`config.mk`:
```
export PLATFORM = ihp-sg13g2
export DESIGN_NAME = pipe_hazard_ctrl
export DESIGN_NICKNAME = d
export VERILOG_FILES = /design/src/rtl/beta_pkg.sv /design/src/rtl/hazard_detect.sv /design/src/rtl/pipe_hazard_ctrl.sv
export SDC_FILE = /design/constraint.sdc
export NUM_CORES = 1
export LEC_CHECK = 0
export BUFFER_PORTS_ARGS = -buffer_cell sg13g2_buf_4
export CORE_UTILIZATION = 52
export CTS_CLUSTER_DIAMETER = 100
export DETAILED_ROUTE_END_ITERATION = 8
export PLACE_DENSITY = 0.88
export SETUP_SLACK_MARGIN = 0.3
export SYNTH_ARGS = -nofsm -noshare
export SYNTH_HDL_FRONTEND = slang
export SYNTH_SLANG_ARGS = --single-unit
```
`constraint.sdc`:
```
create_clock -name clk -period 1.7 [get_ports clk]
set_input_delay 0.085 -clock clk [delete_from_list [all_inputs] [get_ports clk]]
set_output_delay 0.085 -clock clk [all_outputs]
set_load 0.05 [all_outputs]
```
`src/rtl/beta_pkg.sv`:
```
// Shared types and helpers for the Beta core pipeline control.
package beta_pkg;

  // One-hot sequencer states.
  typedef enum logic [2:0] {
    RUN   = 3'b001,
    MWAIT = 3'b010,
    IRQ   = 3'b100
  } ctrl_state_t;

  // R31 always reads as zero, so it never carries a real dependency.
  localparam logic [4:0] R31 = 5'd31;

  // Coarse opcode classes, shared with the decode stage.
  typedef enum logic [2:0] {
    OPC_ALU  = 3'd0,
    OPC_ALUC = 3'd1,
    OPC_LD   = 3'd2,
    OPC_ST   = 3'd3,
    OPC_BR   = 3'd4,
    OPC_JMP  = 3'd5,
    OPC_ILL  = 3'd6
  } opc_class_t;

  // A source depends on a destination only when they match and the
  // destination is not R31.
  function automatic logic reg_match(input logic [4:0] src, input logic [4:0] dst);
    return (src == dst) && (dst != R31);
  endfunction

endpackage

```
`src/rtl/hazard_detect.sv`:
```
// Load-use hazard compare between the RF operands and the EX/MEM destinations.
module hazard_detect
  import beta_pkg::*;
(
  input  logic [4:0] ra_rf,
  input  logic [4:0] rb_rf,
  input  logic       ra_used_rf,
  input  logic       rb_used_rf,
  input  logic [4:0] rc_ex,
  input  logic       ld_ex,
  input  logic [4:0] rc_mem,
  input  logic       ld_mem,
  input  logic       dmem_ack,
  output logic       hz_ex,
  output logic       hz_mem
);

  // A load in MEM stops being a hazard in the cycle its data returns.
  always_comb begin
    hz_ex  = ld_ex & ((ra_used_rf & reg_match(ra_rf, rc_ex)) |
                      (rb_used_rf & reg_match(rb_rf, rc_ex)));
    hz_mem = ld_mem & ~dmem_ack &
             ((ra_used_rf & reg_match(ra_rf, rc_mem)) |
              (rb_used_rf & reg_match(rb_rf, rc_mem)));
  end

endmodule

```
`src/rtl/pipe_hazard_ctrl.sv`:
```
// Pipeline sequencer: stall/bubble/annul decisions, interrupt entry and
// lost-cycle accounting for the 5-stage Beta core.
//
//   state | meaning
//   RUN   | normal issue; hazards, interrupts and branches decided here
//   MWAIT | data memory access outstanding; whole pipe frozen
//   IRQ   | one cycle after interrupt entry; squash the stale fetch
module pipe_hazard_ctrl
  import beta_pkg::*;
#(
  parameter int MEM_TIMEOUT = 64,
  parameter int CNT_W       = 16
) (
  input  logic             clk,
  input  logic             rst_n,
  input  logic [4:0]       ra_rf,
  input  logic [4:0]       rb_rf,
  input  logic             ra_used_rf,
  input  logic             rb_used_rf,
  input  logic [4:0]       rc_ex,
  input  logic             ld_ex,
  input  logic [4:0]       rc_mem,
  input  logic             ld_mem,
  input  logic             dmem_req,
  input  logic             dmem_ack,
  input  logic             br_taken_rf,
  input  logic             irq,
  output logic             stall_if,
  output logic             stall_rf,
  output logic             stall_all,
  output logic             bubble_ex,
  output logic             bubble_wb,
  output logic             annul_if,
  output logic             annul_rf,
  output logic             irq_take,
  output logic             mem_err,
  output logic [CNT_W-1:0] stall_count
);

  localparam int TO_W = (MEM_TIMEOUT > 2) ? $clog2(MEM_TIMEOUT) : 1;
  localparam logic [TO_W-1:0] TO_LAST = TO_W'(MEM_TIMEOUT - 1);

  ctrl_state_t     state, state_nxt;
  logic [TO_W-1:0] to_cnt, to_cnt_nxt;
  logic            hz_ex, hz_mem;
  logic            memwait;

  hazard_detect u_hazard_detect (
    .ra_rf      (ra_rf),
    .rb_rf      (rb_rf),
    .ra_used_rf (ra_used_rf),
    .rb_used_rf (rb_used_rf),
    .rc_ex      (rc_ex),
    .ld_ex      (ld_ex),
    .rc_mem     (rc_mem),
    .ld_mem     (ld_mem),
    .dmem_ack   (dmem_ack),
    .hz_ex      (hz_ex),
    .hz_mem     (hz_mem)
  );

  assign memwait = dmem_req & ~dmem_ack;

  // State and memory-timeout registers.
  always_ff @(posedge clk or negedge rst_n) begin
    if (!rst_n) begin
      state  <= RUN;
      to_cnt <= '0;
    end else begin
      state  <= state_nxt;
      to_cnt <= to_cnt_nxt;
    end
  end

  // Next state and output decode; outputs are held low while reset is asserted
  // so a reset mid-access releases the pipe immediately.
  always_comb begin
    state_nxt  = state;
    to_cnt_nxt = '0;
    stall_if   = 1'b0;
    stall_rf   = 1'b0;
    stall_all  = 1'b0;
    bubble_ex  = 1'b0;
    bubble_wb  = 1'b0;
    annul_if   = 1'b0;
    annul_rf   = 1'b0;
    irq_take   = 1'b0;
    mem_err    = 1'b0;
    if (rst_n) begin
      unique case (state)
        RUN: begin
          if (memwait) begin
            stall_if  = 1'b1;
            stall_rf  = 1'b1;
            stall_all = 1'b1;
            bubble_wb = 1'b1;
            state_nxt = MWAIT;
          end else if (hz_ex | hz_mem) begin
            // RF instruction waits in place; a NOP goes down into EX.
            stall_if  = 1'b1;
            bubble_ex = 1'b1;
          end else if (irq) begin
            annul_if  = 1'b1;
            annul_rf  = 1'b1;
            irq_take  = 1'b1;
            state_nxt = IRQ;
          end else if (br_taken_rf) begin
            annul_if = 1'b1;
          end
        end
        MWAIT: begin
          if (!dmem_ack) begin
            stall_if  = 1'b1;
            stall_rf  = 1'b1;
            stall_all = 1'b1;
            bubble_wb = 1'b1;
            if (to_cnt == TO_LAST) begin
              mem_err   = 1'b1;
              annul_rf  = 1'b1;
              state_nxt = RUN;
            end else begin
              to_cnt_nxt = to_cnt + TO_W'(1);
            end
          end else begin
            state_nxt = RUN;
          end
        end
        IRQ: begin
          annul_if  = 1'b1;
          state_nxt = RUN;
        end
        default: state_nxt = RUN;
      endcase
    end
  end

  // Saturating count of front-end stall cycles.
  always_ff @(posedge clk or negedge rst_n) begin
    if (!rst_n) begin
      stall_count <= '0;
    end else if (stall_if && (stall_count != '1)) begin
      stall_count <= stall_count + CNT_W'(1);
    end
  end

endmodule

```
==> reports/metrics.cfg, run 1 <==
[timing]
tightest_slew_ps=256
max_freq_ghz=0.711
fin_crit_sh_pct=82.7
drv_fanout=0
setup_viol=0
slew_headroom_pct=89.8
clock-skew-final_ps=2.83
timing.final.hold_violations=0
setup_tns_ps=0
min_period_ps=1410
rsz0062_at_grt=yes
slew_viol_final=0

[global_routing]
gr-total-overflow=0
grtUsageTotal_pct=6.84
grt_pass1_vias=1443
grt_pass1_wl_mm=9.26
grt_util_metal3_pct=10.1
use_metal2_pct=18.4
antenna_found_initial=0
grt_max_degree=9
grt.busiest_layer=Metal2
grtUsagemetal4_pct=0

[worst_setup_path]
path_cells=and4_1 -> nand4_1 -> or2_1 -> nor4_2 -> and2_2 -> buf_8 -> nor3_1 -> xor2_1
slowest_delay_ps=200
cp-end-kind=flop
path_class=flop to flop
slowest_stage=dfrbpq_2
critPathArrivalTime_ps=1480
cp.required_ps=1770
start_kind=flop
crit_path_max_fanout=8

[power]
pwr-share-comb_pct=29.9
pwr-share-seq_pct=56.1
powerDensity_nw_per_um2=427
finalPower_mw=1.69
switchingPower_mw=0.471
p_sw_share_pct=27.8
ir_drop_mv=2.94
clkPwrFrac_pct=14.0
p_leak_nw=114
internal-power_mw=1.22

[yosys]
syn-cell-area_um2=2890
synth_warnings=1
ys_types=27
syn_nets=215
synth-compound-area-share_pct=4.70
synth_comb_area_leader=simple AND/OR/NAND/NOR gates
synth_xor_area_share_pct=17.1
synth-simple-area-share_pct=27.3
synthCells=185
synth_area_per_cell_um2=15.6
synthMuxAreaShare_pct=3.13
synthFlopType=dfrbpq_1
ys_seq_elements=25
ys_seq_area_share_pct=42.3

[clocking]
clk_pin_slew_worst_paths_ps=50
cts_root_buf=buf_4
cts_max_level=2
clk_latency_ps=190
cts_tree=done
cts_made_buffers=5
cts.sinks=25
clock_path_buffers=2

[floorplan]
io_pins=55
tap_cells=0
die_w_um=110
core.rowCount=19
coreArea_um2=5310
initial_core_util_pct=54.5
dieArea_um2=12000
chipHeight_um=110

[finish]
ff_latch_area_um2=1230
n_antenna_cell=0
final_area_um2=3960
fill_cells=232
multiInputGateArea_um2=1560
drive_gt1_share_pct=29.8
layout.nets=294
syn_to_final_growth_pct=36.9
stdcell_count=265

[placement]
hpwlAfterDp_mm=4.87
place_area_um2=3690
gp_congestion=0.562
io_buffers=54
placedCellCount=242

[routing]
vias=1499
detail-route-antenna-nets=0
drc_errors=0
wl_mm=6.38
drt-pass1-iter-count=4
drt-initial-drc-count=89
routedWlPerCell_um=24.1
viasPerCell=5.66

[run]
cap_violations=0

[run_status]
status=finished clean

[worst_hold_path]
hp-class=input port to async pin

## cell usage in the layout, fill, tap and decap left out, types with 5 or more instances in the layout
cell type   n
and2_1      6
buf_1      18
buf_4      59
dfrbpq_1   21
inv_1      20
mux2_1      5
nand2_1    15
nand3_1     5
nor2_1     13
nor3_1     10
nor4_1      8
o21ai_1     6
xnor2_1    10
xor2_1     24
## flip-flops by register name (all words and copies together) (netlist names)
signal	flops
state	3
to_cnt	6
stall_count	16
## per-layer routing
metal,vias up,wire (um)
Metal1,802,-
Metal2,652,3470
Metal3,45,2590
Metal4,0,329
Metal5,-,0
## synth_stat cells, types with 3 or more instances
library cell	instances	area (um2)
o21ai_1	6	54.4
nor3_1	13	118
or2_1	3	27.2
nand3_1	5	45.4
mux2_1	5	90.7
nand2b_1	4	36.3
nand4_1	3	32.7
nor4_1	10	109
and2_1	6	54.4
nand2_1	16	116
inv_1	17	92.5
nor2_1	14	102
dfrbpq_1	25	1220
nor2b_1	4	36.3
xnor2_1	10	145
xor2_1	24	348
a22oi_1	3	32.5
a21oi_1	4	36.3
## path summary, 6_finish.rpt
| check | start | to | slack (ps) | cells past startpoint |
|---|---|---|---|---|
| max | stall_count[2]$_DFFE_PN0P_ | stall_count[4]$_DFFE_PN0P_ | 290 | 8 |
| min in group clk | irq | state[0]$_DFFE_PN1P_ | 120 | 3 |
| max in group asynchronous | rst_n | stall_count[13]$_DFFE_PN0P_ | 1120 | 3 |
| min | rst_n | stall_count[9]$_DFFE_PN0P_ | 100 | 1 |
| min reg2reg | stall_count[3]$_DFFE_PN0P_ | stall_count[3]$_DFFE_PN0P_ | 280 | 1 |
| max reg2reg | stall_count[2]$_DFFE_PN0P_ | stall_count[4]$_DFFE_PN0P_ | 290 | 8 |
## metrics by stage
step	util (%)	worst slack, ps	hold slack, ps
2_1_floorplan	-	241	182
3_3_place_gp	69.4	246	271
3_5_place_dp	69.4	178	276
4_1_cts	72.2	303	95.9
5_1_grt	74.6	210	86.9
6_report	74.6	294	101
## cell type report
cell class,instances,share of cell area [%]
inverters,17,2.34
repair buffers,77,25.0
flip-flops and latches,25,31.1
multi-input cells,138,39.4
clock buffers,5,1.83
clock inverters,3,0.412
## repair_timing
action                     4_1_cts  5_1_grt
setup endpoints to repair       11       14
resized for setup                0       12
hold buffers                     0        0
pin swaps                        4        9
setup buffers                    8        7
cloned                           0        0
## power groups by stage
stage / Sequential, mW / Clock, mW / Combinational (mW)
floorplan: 1.04 / 0 / 0.203
global placement: 0.957 / 0 / 0.471
detailed placement: 0.960 / 0 / 0.479
CTS: 0.951 / 0.238 / 0.479
global route: 0.955 / 0.259 / 0.542
finish: 0.949 / 0.237 / 0.506
## worst max-delay path: cells and delay by family, from the launching register on
family / cells / cell delay [ps]
XOR/XNOR: 1 / 100
flip-flops: 1 / 200
AND/OR/NAND/NOR: 6 / 890
buffers and inverters: 1 / 100
## cell families after synthesis
group | Yosys count
AOI/OAI and AO/OA | 14
DFF | 25
muxes | 5
buffers and inverters | 22
xor gates and xnor gates | 34
and+or+nand+nor | 85
(Power assumes the default switching activity.)
==> run 2, diff against run 1 <==
clock period = 1.38 ns   (was 1.7 ns; I/O delays follow)
==> run 2 against run 1 <==
Against the previous run: flip-flop and latch count did not move; power rose by 37%; die area unchanged; critical path type unchanged; combinational power grew 70%; final cell count is 6.0% higher; sequential power increased by 22%; wire length grew 18%; largest power group unchanged; fmax up 3.1%; largest cell class unchanged.
==> reports/metrics.cfg, run 2 (synthesized netlist as in run 1, its figures left out) <==
[clocking]
cts_root_buf=buf_4
clk_latency_ps=190  ; about the same
clk_pin_slew_worst_paths_ps=50  ; about the same
cts_max_level=2  ; unchanged
cts.sinks=25  ; unchanged
holdBufCountCts=0  ; unchanged
cts_tree=done
cts_made_buffers=5  ; unchanged
clock_path_buffers=2  ; unchanged

[worst_hold_path]
hp-class=input port to async pin

[power]
pwr-share-comb_pct=37.1  ; +7.2 points
p_leak_nw=101  ; -11%
switchingPower_mw=0.689  ; +46%
p_sw_share_pct=29.6  ; +1.8 points
internal-power_mw=1.64  ; +34%
ir_drop_mv=4.51  ; +53%
powerDensity_nw_per_um2=519  ; +22%
clkPwrFrac_pct=13.1  ; -0.9 points
pwr-share-seq_pct=49.9  ; -6.2 points

[floorplan]
initial_core_util_pct=54.5  ; unchanged
io_pins=55  ; unchanged
dieArea_um2=12000  ; unchanged
die_w_um=110  ; unchanged
coreArea_um2=5310  ; unchanged
tap_cells=0  ; unchanged
chipHeight_um=110  ; unchanged
core.rowCount=19  ; unchanged

[finish]
top_register=stall_count
mostFrequentLayoutCells=50 x buf_4, 27 x buf_1, 24 x xor2_1, 17 x inv_1, 15 x dfrbpq_1
final_area_um2=4480  ; +13%
layout.nets=310  ; +5.4%
top_regs=stall_count: 16 flops, to_cnt: 6 flops, state: 3 flops
syn_to_final_growth_pct=54.7
final_common_cell=buf_4
n_antenna_cell=0  ; unchanged
drive_gt1_share_pct=41.6  ; +12 points
largest_reg_flops=16  ; unchanged
final_util_pct=84.3  ; +9.7 points

[global_routing]
gr-total-overflow=0  ; unchanged
grt_max_degree=9  ; unchanged
antenna_found_initial=0  ; unchanged
grt_pass1_wl_mm=10.1  ; +9.6%
grt_pass1_vias=1576  ; +9.2%
grtUsageTotal_pct=7.57  ; +0.73 points

[timing]
rsz0062_at_grt=yes
min_period_ps=1360  ; -42.0 ps
clock-skew-final_ps=4.79  ; +1.96 ps
setup_viol=0  ; unchanged
slew_headroom_pct=90.7  ; +0.90 points
slew_viol_final=0  ; unchanged
tightest_slew_ps=234  ; -22.5 ps
fin_ws_ps=15.7  ; -278 ps
setup_tns_ps=0  ; unchanged
fin_crit_sh_pct=98.9  ; +16 points
timing.final.hold_violations=0  ; unchanged
drv_fanout=0  ; unchanged
max_freq_ghz=0.733  ; +3.1%

[placement]
pre_cts_ws_ps=-61.5  ; -239 ps
io_buffers=54  ; unchanged
hpwlAfterDp_mm=4.78  ; -1.8%
gp_congestion=0.572  ; +1.9%
place_area_um2=3750  ; +1.8%

[run_status]
status=finished clean

[run]
cap_violations=0  ; unchanged

[routing]
detail-route-antenna-nets=0  ; unchanged
drc_errors=0  ; unchanged
wl_metal4_um=553  ; +68%
vias=1717  ; +15%
metal2Wirelength_mm=3.96  ; +14%
wl_mm=7.51  ; +18%
dr_wl_metal3_mm=2.99  ; +16%
viasPerCell=6.11  ; +8.0%
routedWlPerCell_um=26.7  ; +11%
drt-initial-drc-count=133  ; +49%
drt-pass1-iter-count=4  ; unchanged

[worst_setup_path]
cp.required_ps=1460  ; -310 ps
path_class=flop to flop
crit_path_max_fanout=4  ; -4
critPathArrivalTime_ps=1440  ; -40 ps
start_kind=flop
cp-end-kind=flop

## run 2: changes by cell type in the layout (fill, tap and decap cells not counted), sizes merged
| cell | before | now |
|---|---|---|
| buf | 82 | 98 |
## run 2: area by class of cell
class                      count  area [um2]
clock buffer                   5        72.6
timing repair buffer          93        1340
sequential                    25        1240
fill                         161         833
clock inverter                 3        16.3
inverter                      17         102
multi-input combinational    138        1710
## run 2: stage by stage
stage	total power, mW	cells	hold WS (ps)
3_3_place_gp	1.78	246	273
2_1_floorplan	1.54	185	166
6_report	2.33	281	90.1
5_1_grt	2.42	281	81.3
3_5_place_dp	1.79	246	279
4_1_cts	2.20	271	76.1
## run 2: timing repair
| action | in CTS | in global routing |
|---|---|---|
| setup endpoints to repair | 24 | 26 |
| endpoints found under the hold margin | 0 | 0 |
| gates resized for setup | 25 | 34 |
| pin swaps | 18 | 17 |
| cloned | 0 | 0 |
| setup buffers | 17 | 10 |
## run 2: power groups by stage
| stage | sequential [mW] | clock, mW | combinational (mW) |
|---|---|---|---|
| after floorplan | 1.29 | 0 | 0.255 |
| after global placement | 1.18 | 0 | 0.596 |
| after detailed placement | 1.19 | 0 | 0.607 |
| after CTS | 1.16 | 0.308 | 0.730 |
| after global routing | 1.16 | 0.335 | 0.918 |
| final | 1.16 | 0.304 | 0.862 |
## run 2: path summary, 6_finish.rpt
path	start	to	slack (ps)	cells past startpoint
setup / recovery	stall_count[0]$_DFFE_PN0P_	stall_count[13]$_DFFE_PN0P_	20	8
max in group asynchronous	rst_n	to_cnt[5]$_DFF_PN0_	770	3
hold / removal	rst_n	state[0]$_DFFE_PN1P_	90	1
setup reg to reg	stall_count[0]$_DFFE_PN0P_	stall_count[13]$_DFFE_PN0P_	20	8
hold reg to reg	stall_count[6]$_DFFE_PN0P_	stall_count[6]$_DFFE_PN0P_	300	1
min in group clk	irq	state[2]$_DFFE_PN0P_	170	4
## run 2: worst max-delay path: stages, from the launching register on
cell	delay, ps
dfrbpq_2	190
and4_1	170
nand4_1	130
or2_1	160
nor4_2	130
and2_2	180
buf_2	110
nand2b_1	80
mux2_1	90
## run 2: per-layer routing
layer	vias to the layer above	GRT usage, %	part of all wire, %
Metal5	-	0	0
Metal4	0	0.321	7.4
Metal3	90	10.5	40
Metal2	799	20.9	53
Metal1	828	-	-
==> run 3, diff against run 2 <==
PLACE_DENSITY = 0.89   (was 0.88)
SYNTH_HIERARCHICAL = 1   (was not set)
==> run 3 against run 2 <==
Against the previous run: via count decreased by 8.0%; area after synthesis fell by 5.5%; critical path depth rose by 4; global-route usage rose by 0.89 points; final area down 5.9%; final cell count shrank 8.2%; sequential power about the same; utilization is 1.6 points higher; setup slack better by 95 ps; flip-flop and latch count is the same; register-to-register slack better by 140 ps; combinational power is 25% lower; critical endpoint unchanged.
==> reports/metrics.cfg, run 3 <==
[finish]
final_common_cell=buf_4
top_regs=stall_count: 16 flops, to_cnt: 6 flops, state: 3 flops
layout.nets=287  ; -7.4%
largest_reg_flops=16  ; unchanged
n_antenna_cell=0  ; unchanged
final_util_pct=86.0  ; +1.6 points
drive_gt1_share_pct=42.2  ; +0.61 points
syn_to_final_growth_pct=54.0
mostFrequentLayoutCells=50 x buf_4, 30 x buf_1, 24 x xor2_1, 14 x nand3_1, 14 x dfrbpq_2
top_register=stall_count

[timing]
slew_headroom_pct=91.2  ; +0.53 points
setup_viol=0  ; unchanged
rsz0062_at_grt=yes
slew_viol_final=0  ; unchanged
fin_crit_sh_pct=91.9  ; -6.9 points
min_period_ps=1270  ; -95.4 ps
timing.final.hold_violations=0  ; unchanged
tightest_slew_ps=220  ; -13.3 ps
drv_fanout=0  ; unchanged
clock-skew-final_ps=1.96  ; -2.83 ps
holdWs_ps=144  ; +54.3 ps
max_freq_ghz=0.788  ; +7.5%

[yosys]
ys_seq_area_share_pct=44.8  ; +2.5 points
synth_area_per_cell_um2=17.1  ; +9.2%
syn-cell-area_um2=2730  ; -5.5%
ys_seq_elements=25  ; unchanged
synthMuxAreaShare_pct=1.99  ; -1.1 points
synthCells=160  ; -14%
synth_comb_area_leader=simple AND/OR/NAND/NOR gates
syn_nets=190  ; -12%
synth-compound-area-share_pct=3.85  ; -0.85 points
synth_xor_area_share_pct=19.6  ; +2.6 points
yosysTopAreaCell=dfrbpq_1
yosysTopAreaCellShare_pct=44.8  ; +2.5 points
ys_top_cells_by_area=dfrbpq_1 45%, xor2_1 13%, xnor2_1 6.9%, nand3_1 4.6%, nand4_1 3.6%
synthTopCellsByCount=25 x dfrbpq_1, 24 x xor2_1, 14 x nand3_1
ys_types=31  ; +15%
yosysMostFrequentCell=dfrbpq_1
synth-simple-area-share_pct=27.1  ; -0.13 points
synth_warnings=4  ; +3
synthFlopType=dfrbpq_1

[worst_setup_path]
cp.required_ps=1460  ; about the same
path_class=input port to flop
reg2reg_to=stall_count[7]$_DFFE_PN0P_
slowest_stage=mux2_1
worstRegToRegCells=5  ; -3
start_kind=input port
crit_path_max_fanout=8  ; +4
r2r_start=stall_count[1]$_DFFE_PN0P_
slowest_delay_ps=190  ; about the same
reg2reg_slack_ps=160  ; +140 ps
cp-end-kind=flop
critPathArrivalTime_ps=1350  ; -90 ps
path_cells=buf_16 -> buf_8 -> xor2_1 -> nor4_2 -> nand3_1 -> a221oi_1 -> nor2_2 -> nand2_2 -> a21oi_2 -> buf_1 -> nor3_2 -> mux2_1

[clocking]
clock_path_buffers=2  ; unchanged
cts_tree=done
cts_made_buffers=5  ; unchanged
clk_pin_slew_worst_paths_ps=50  ; about the same
cts_max_level=2  ; unchanged
clk_latency_ps=190  ; about the same
cts_root_buf=buf_4
cts.sinks=25  ; unchanged

[run]
cap_violations=0  ; unchanged

[placement]
gp_congestion=0.595  ; +4.0%
io_buffers=54  ; unchanged
hpwlAfterDp_mm=5.07  ; +6.0%

[global_routing]
grtUsagemetal4_pct=1.06  ; +0.74 points
use_metal2_pct=20.2  ; -0.68 points
gr-total-overflow=0  ; unchanged
grt.busiest_layer=Metal2
antenna_found_initial=0  ; unchanged
grt_max_degree=9  ; unchanged
grt_pass1_vias=1589  ; +0.82%
grt_pass1_wl_mm=10.5  ; +3.3%
grtUsageTotal_pct=8.46  ; +0.89 points
grt_util_metal3_pct=13.5  ; +2.9 points

[routing]
routedWlPerCell_um=27.1  ; +1.4%
viasPerCell=6.12  ; +0.16%
vias=1579  ; -8.0%
drt-initial-drc-count=120  ; -9.8%
drc_errors=0  ; unchanged
wl_mm=6.99  ; -6.9%
detail-route-antenna-nets=0  ; unchanged
drt-pass1-iter-count=4  ; unchanged

[floorplan]
chipHeight_um=108  ; -1.9%
coreArea_um2=4900  ; -7.7%
dieArea_um2=11600  ; -3.8%
tap_cells=0  ; unchanged
initial_core_util_pct=55.8  ; +1.3 points
io_pins=55  ; unchanged
core.rowCount=18  ; -1
die_w_um=108  ; -1.9%

[worst_hold_path]
worstHoldPathCells=4
holdPathEnd=state[1]$_DFFE_PN0P_
hold_start=dmem_req
hp-class=input port to flop

[power]
ir_drop_mv=4.18  ; -7.2%
p_leak_nw=87.9  ; -13%
powerDensity_nw_per_um2=508  ; -2.2%

[run_status]
status=finished clean

==> run 3: cell types whose count changed after synthesis, moves of 3 or more <==
cell     change
inv_1       -12
and2_1       -3
nor2_1       -3
nor4_1       -4
nand4_1      +6
nor2b_1      -4
nor3_1       -9
xnor2_1      +3
a22oi_1      -3
nand2_1      -6
nand3_1      +9
==> run 3: where the power goes <==
group	switching, mW	internal, mW	total [mW]
clock network	0.159	0.141	0.300
logic	0.340	0.308	0.648
registers	0.0719	1.12	1.19
==> run 3: final cells by class <==
class	count	area (um2)
clock inverters	3	16.3
flip-flops and latches	25	1250
inverters	6	39.9
repair buffers	94	1290
fillers	155	688
multi-input cells	125	1540
clock buffers	5	72.6
==> run 3: routing by layer <==
metal	routed length, um	vias to the layer above	part of all wire (%)
Metal5	0	-	0
Metal4	616	0	8.8
Metal3	3150	91	45
Metal2	3230	711	46
Metal1	-	777	-
==> run 3: kinds of logic (layout without fill, tap and decap cells) <==
kind of cell | count (synthesis) | count (layout)
AND/OR/NAND/NOR | 75 | 75
XOR/XNOR | 37 | 37
flip-flops | 25 | 25
AO/OA/AOI/OAI | 10 | 10
buffers and inverters | 10 | 108
multiplexers | 3 | 3
==> run 3: repair_timing <==
item	in CTS	in global routing
setup buffers	15	10
gates resized for setup	29	14
setup endpoints to repair	28	28
pin swaps	27	20
hold buffers	0	0
==> run 3: worst max-delay path, delay by kind of cell <==
family                 cells  cell delay, ps
buffers and inverters      3             240
multiplexers               1             190
AO/OA/AOI/OAI              2             320
XOR/XNOR                   1             100
AND/OR/NAND/NOR            5             440
==> run 3: how the worst max path moves through the flow <==
stage	start	end	slack (ps)	depth (start not counted)
floorplan	ra_rf[2]	stall_count[5]$_DFFE_PN0P_	90	10
global placement	ra_rf[2]	stall_count[9]$_DFFE_PN0P_	-40	10
detailed placement	ra_rf[2]	stall_count[13]$_DFFE_PN0P_	-140	10
CTS	rc_mem[0]	stall_count[5]$_DFFE_PN0P_	130	12
global route	rc_mem[0]	stall_count[8]$_DFFE_PN0P_	-10	13
finish	rc_mem[0]	stall_count[13]$_DFFE_PN0P_	110	12
==> run 3: metrics by stage <==
step | instance area (um2) | power [mW] | cells | setup WS, ps | TNS (ps)
after global placement | 3620 | 1.70 | 225 | -37.2 | -181
after floorplan | 2770 | 1.48 | 160 | 86.7 | 0
after global routing | 4210 | 2.23 | 258 | -14.0 | -22.1
after detailed placement | 3620 | 1.71 | 225 | -137 | -1190
final | 4210 | 2.14 | 258 | 111 | 0
after CTS | 4060 | 2.08 | 248 | 127 | 0
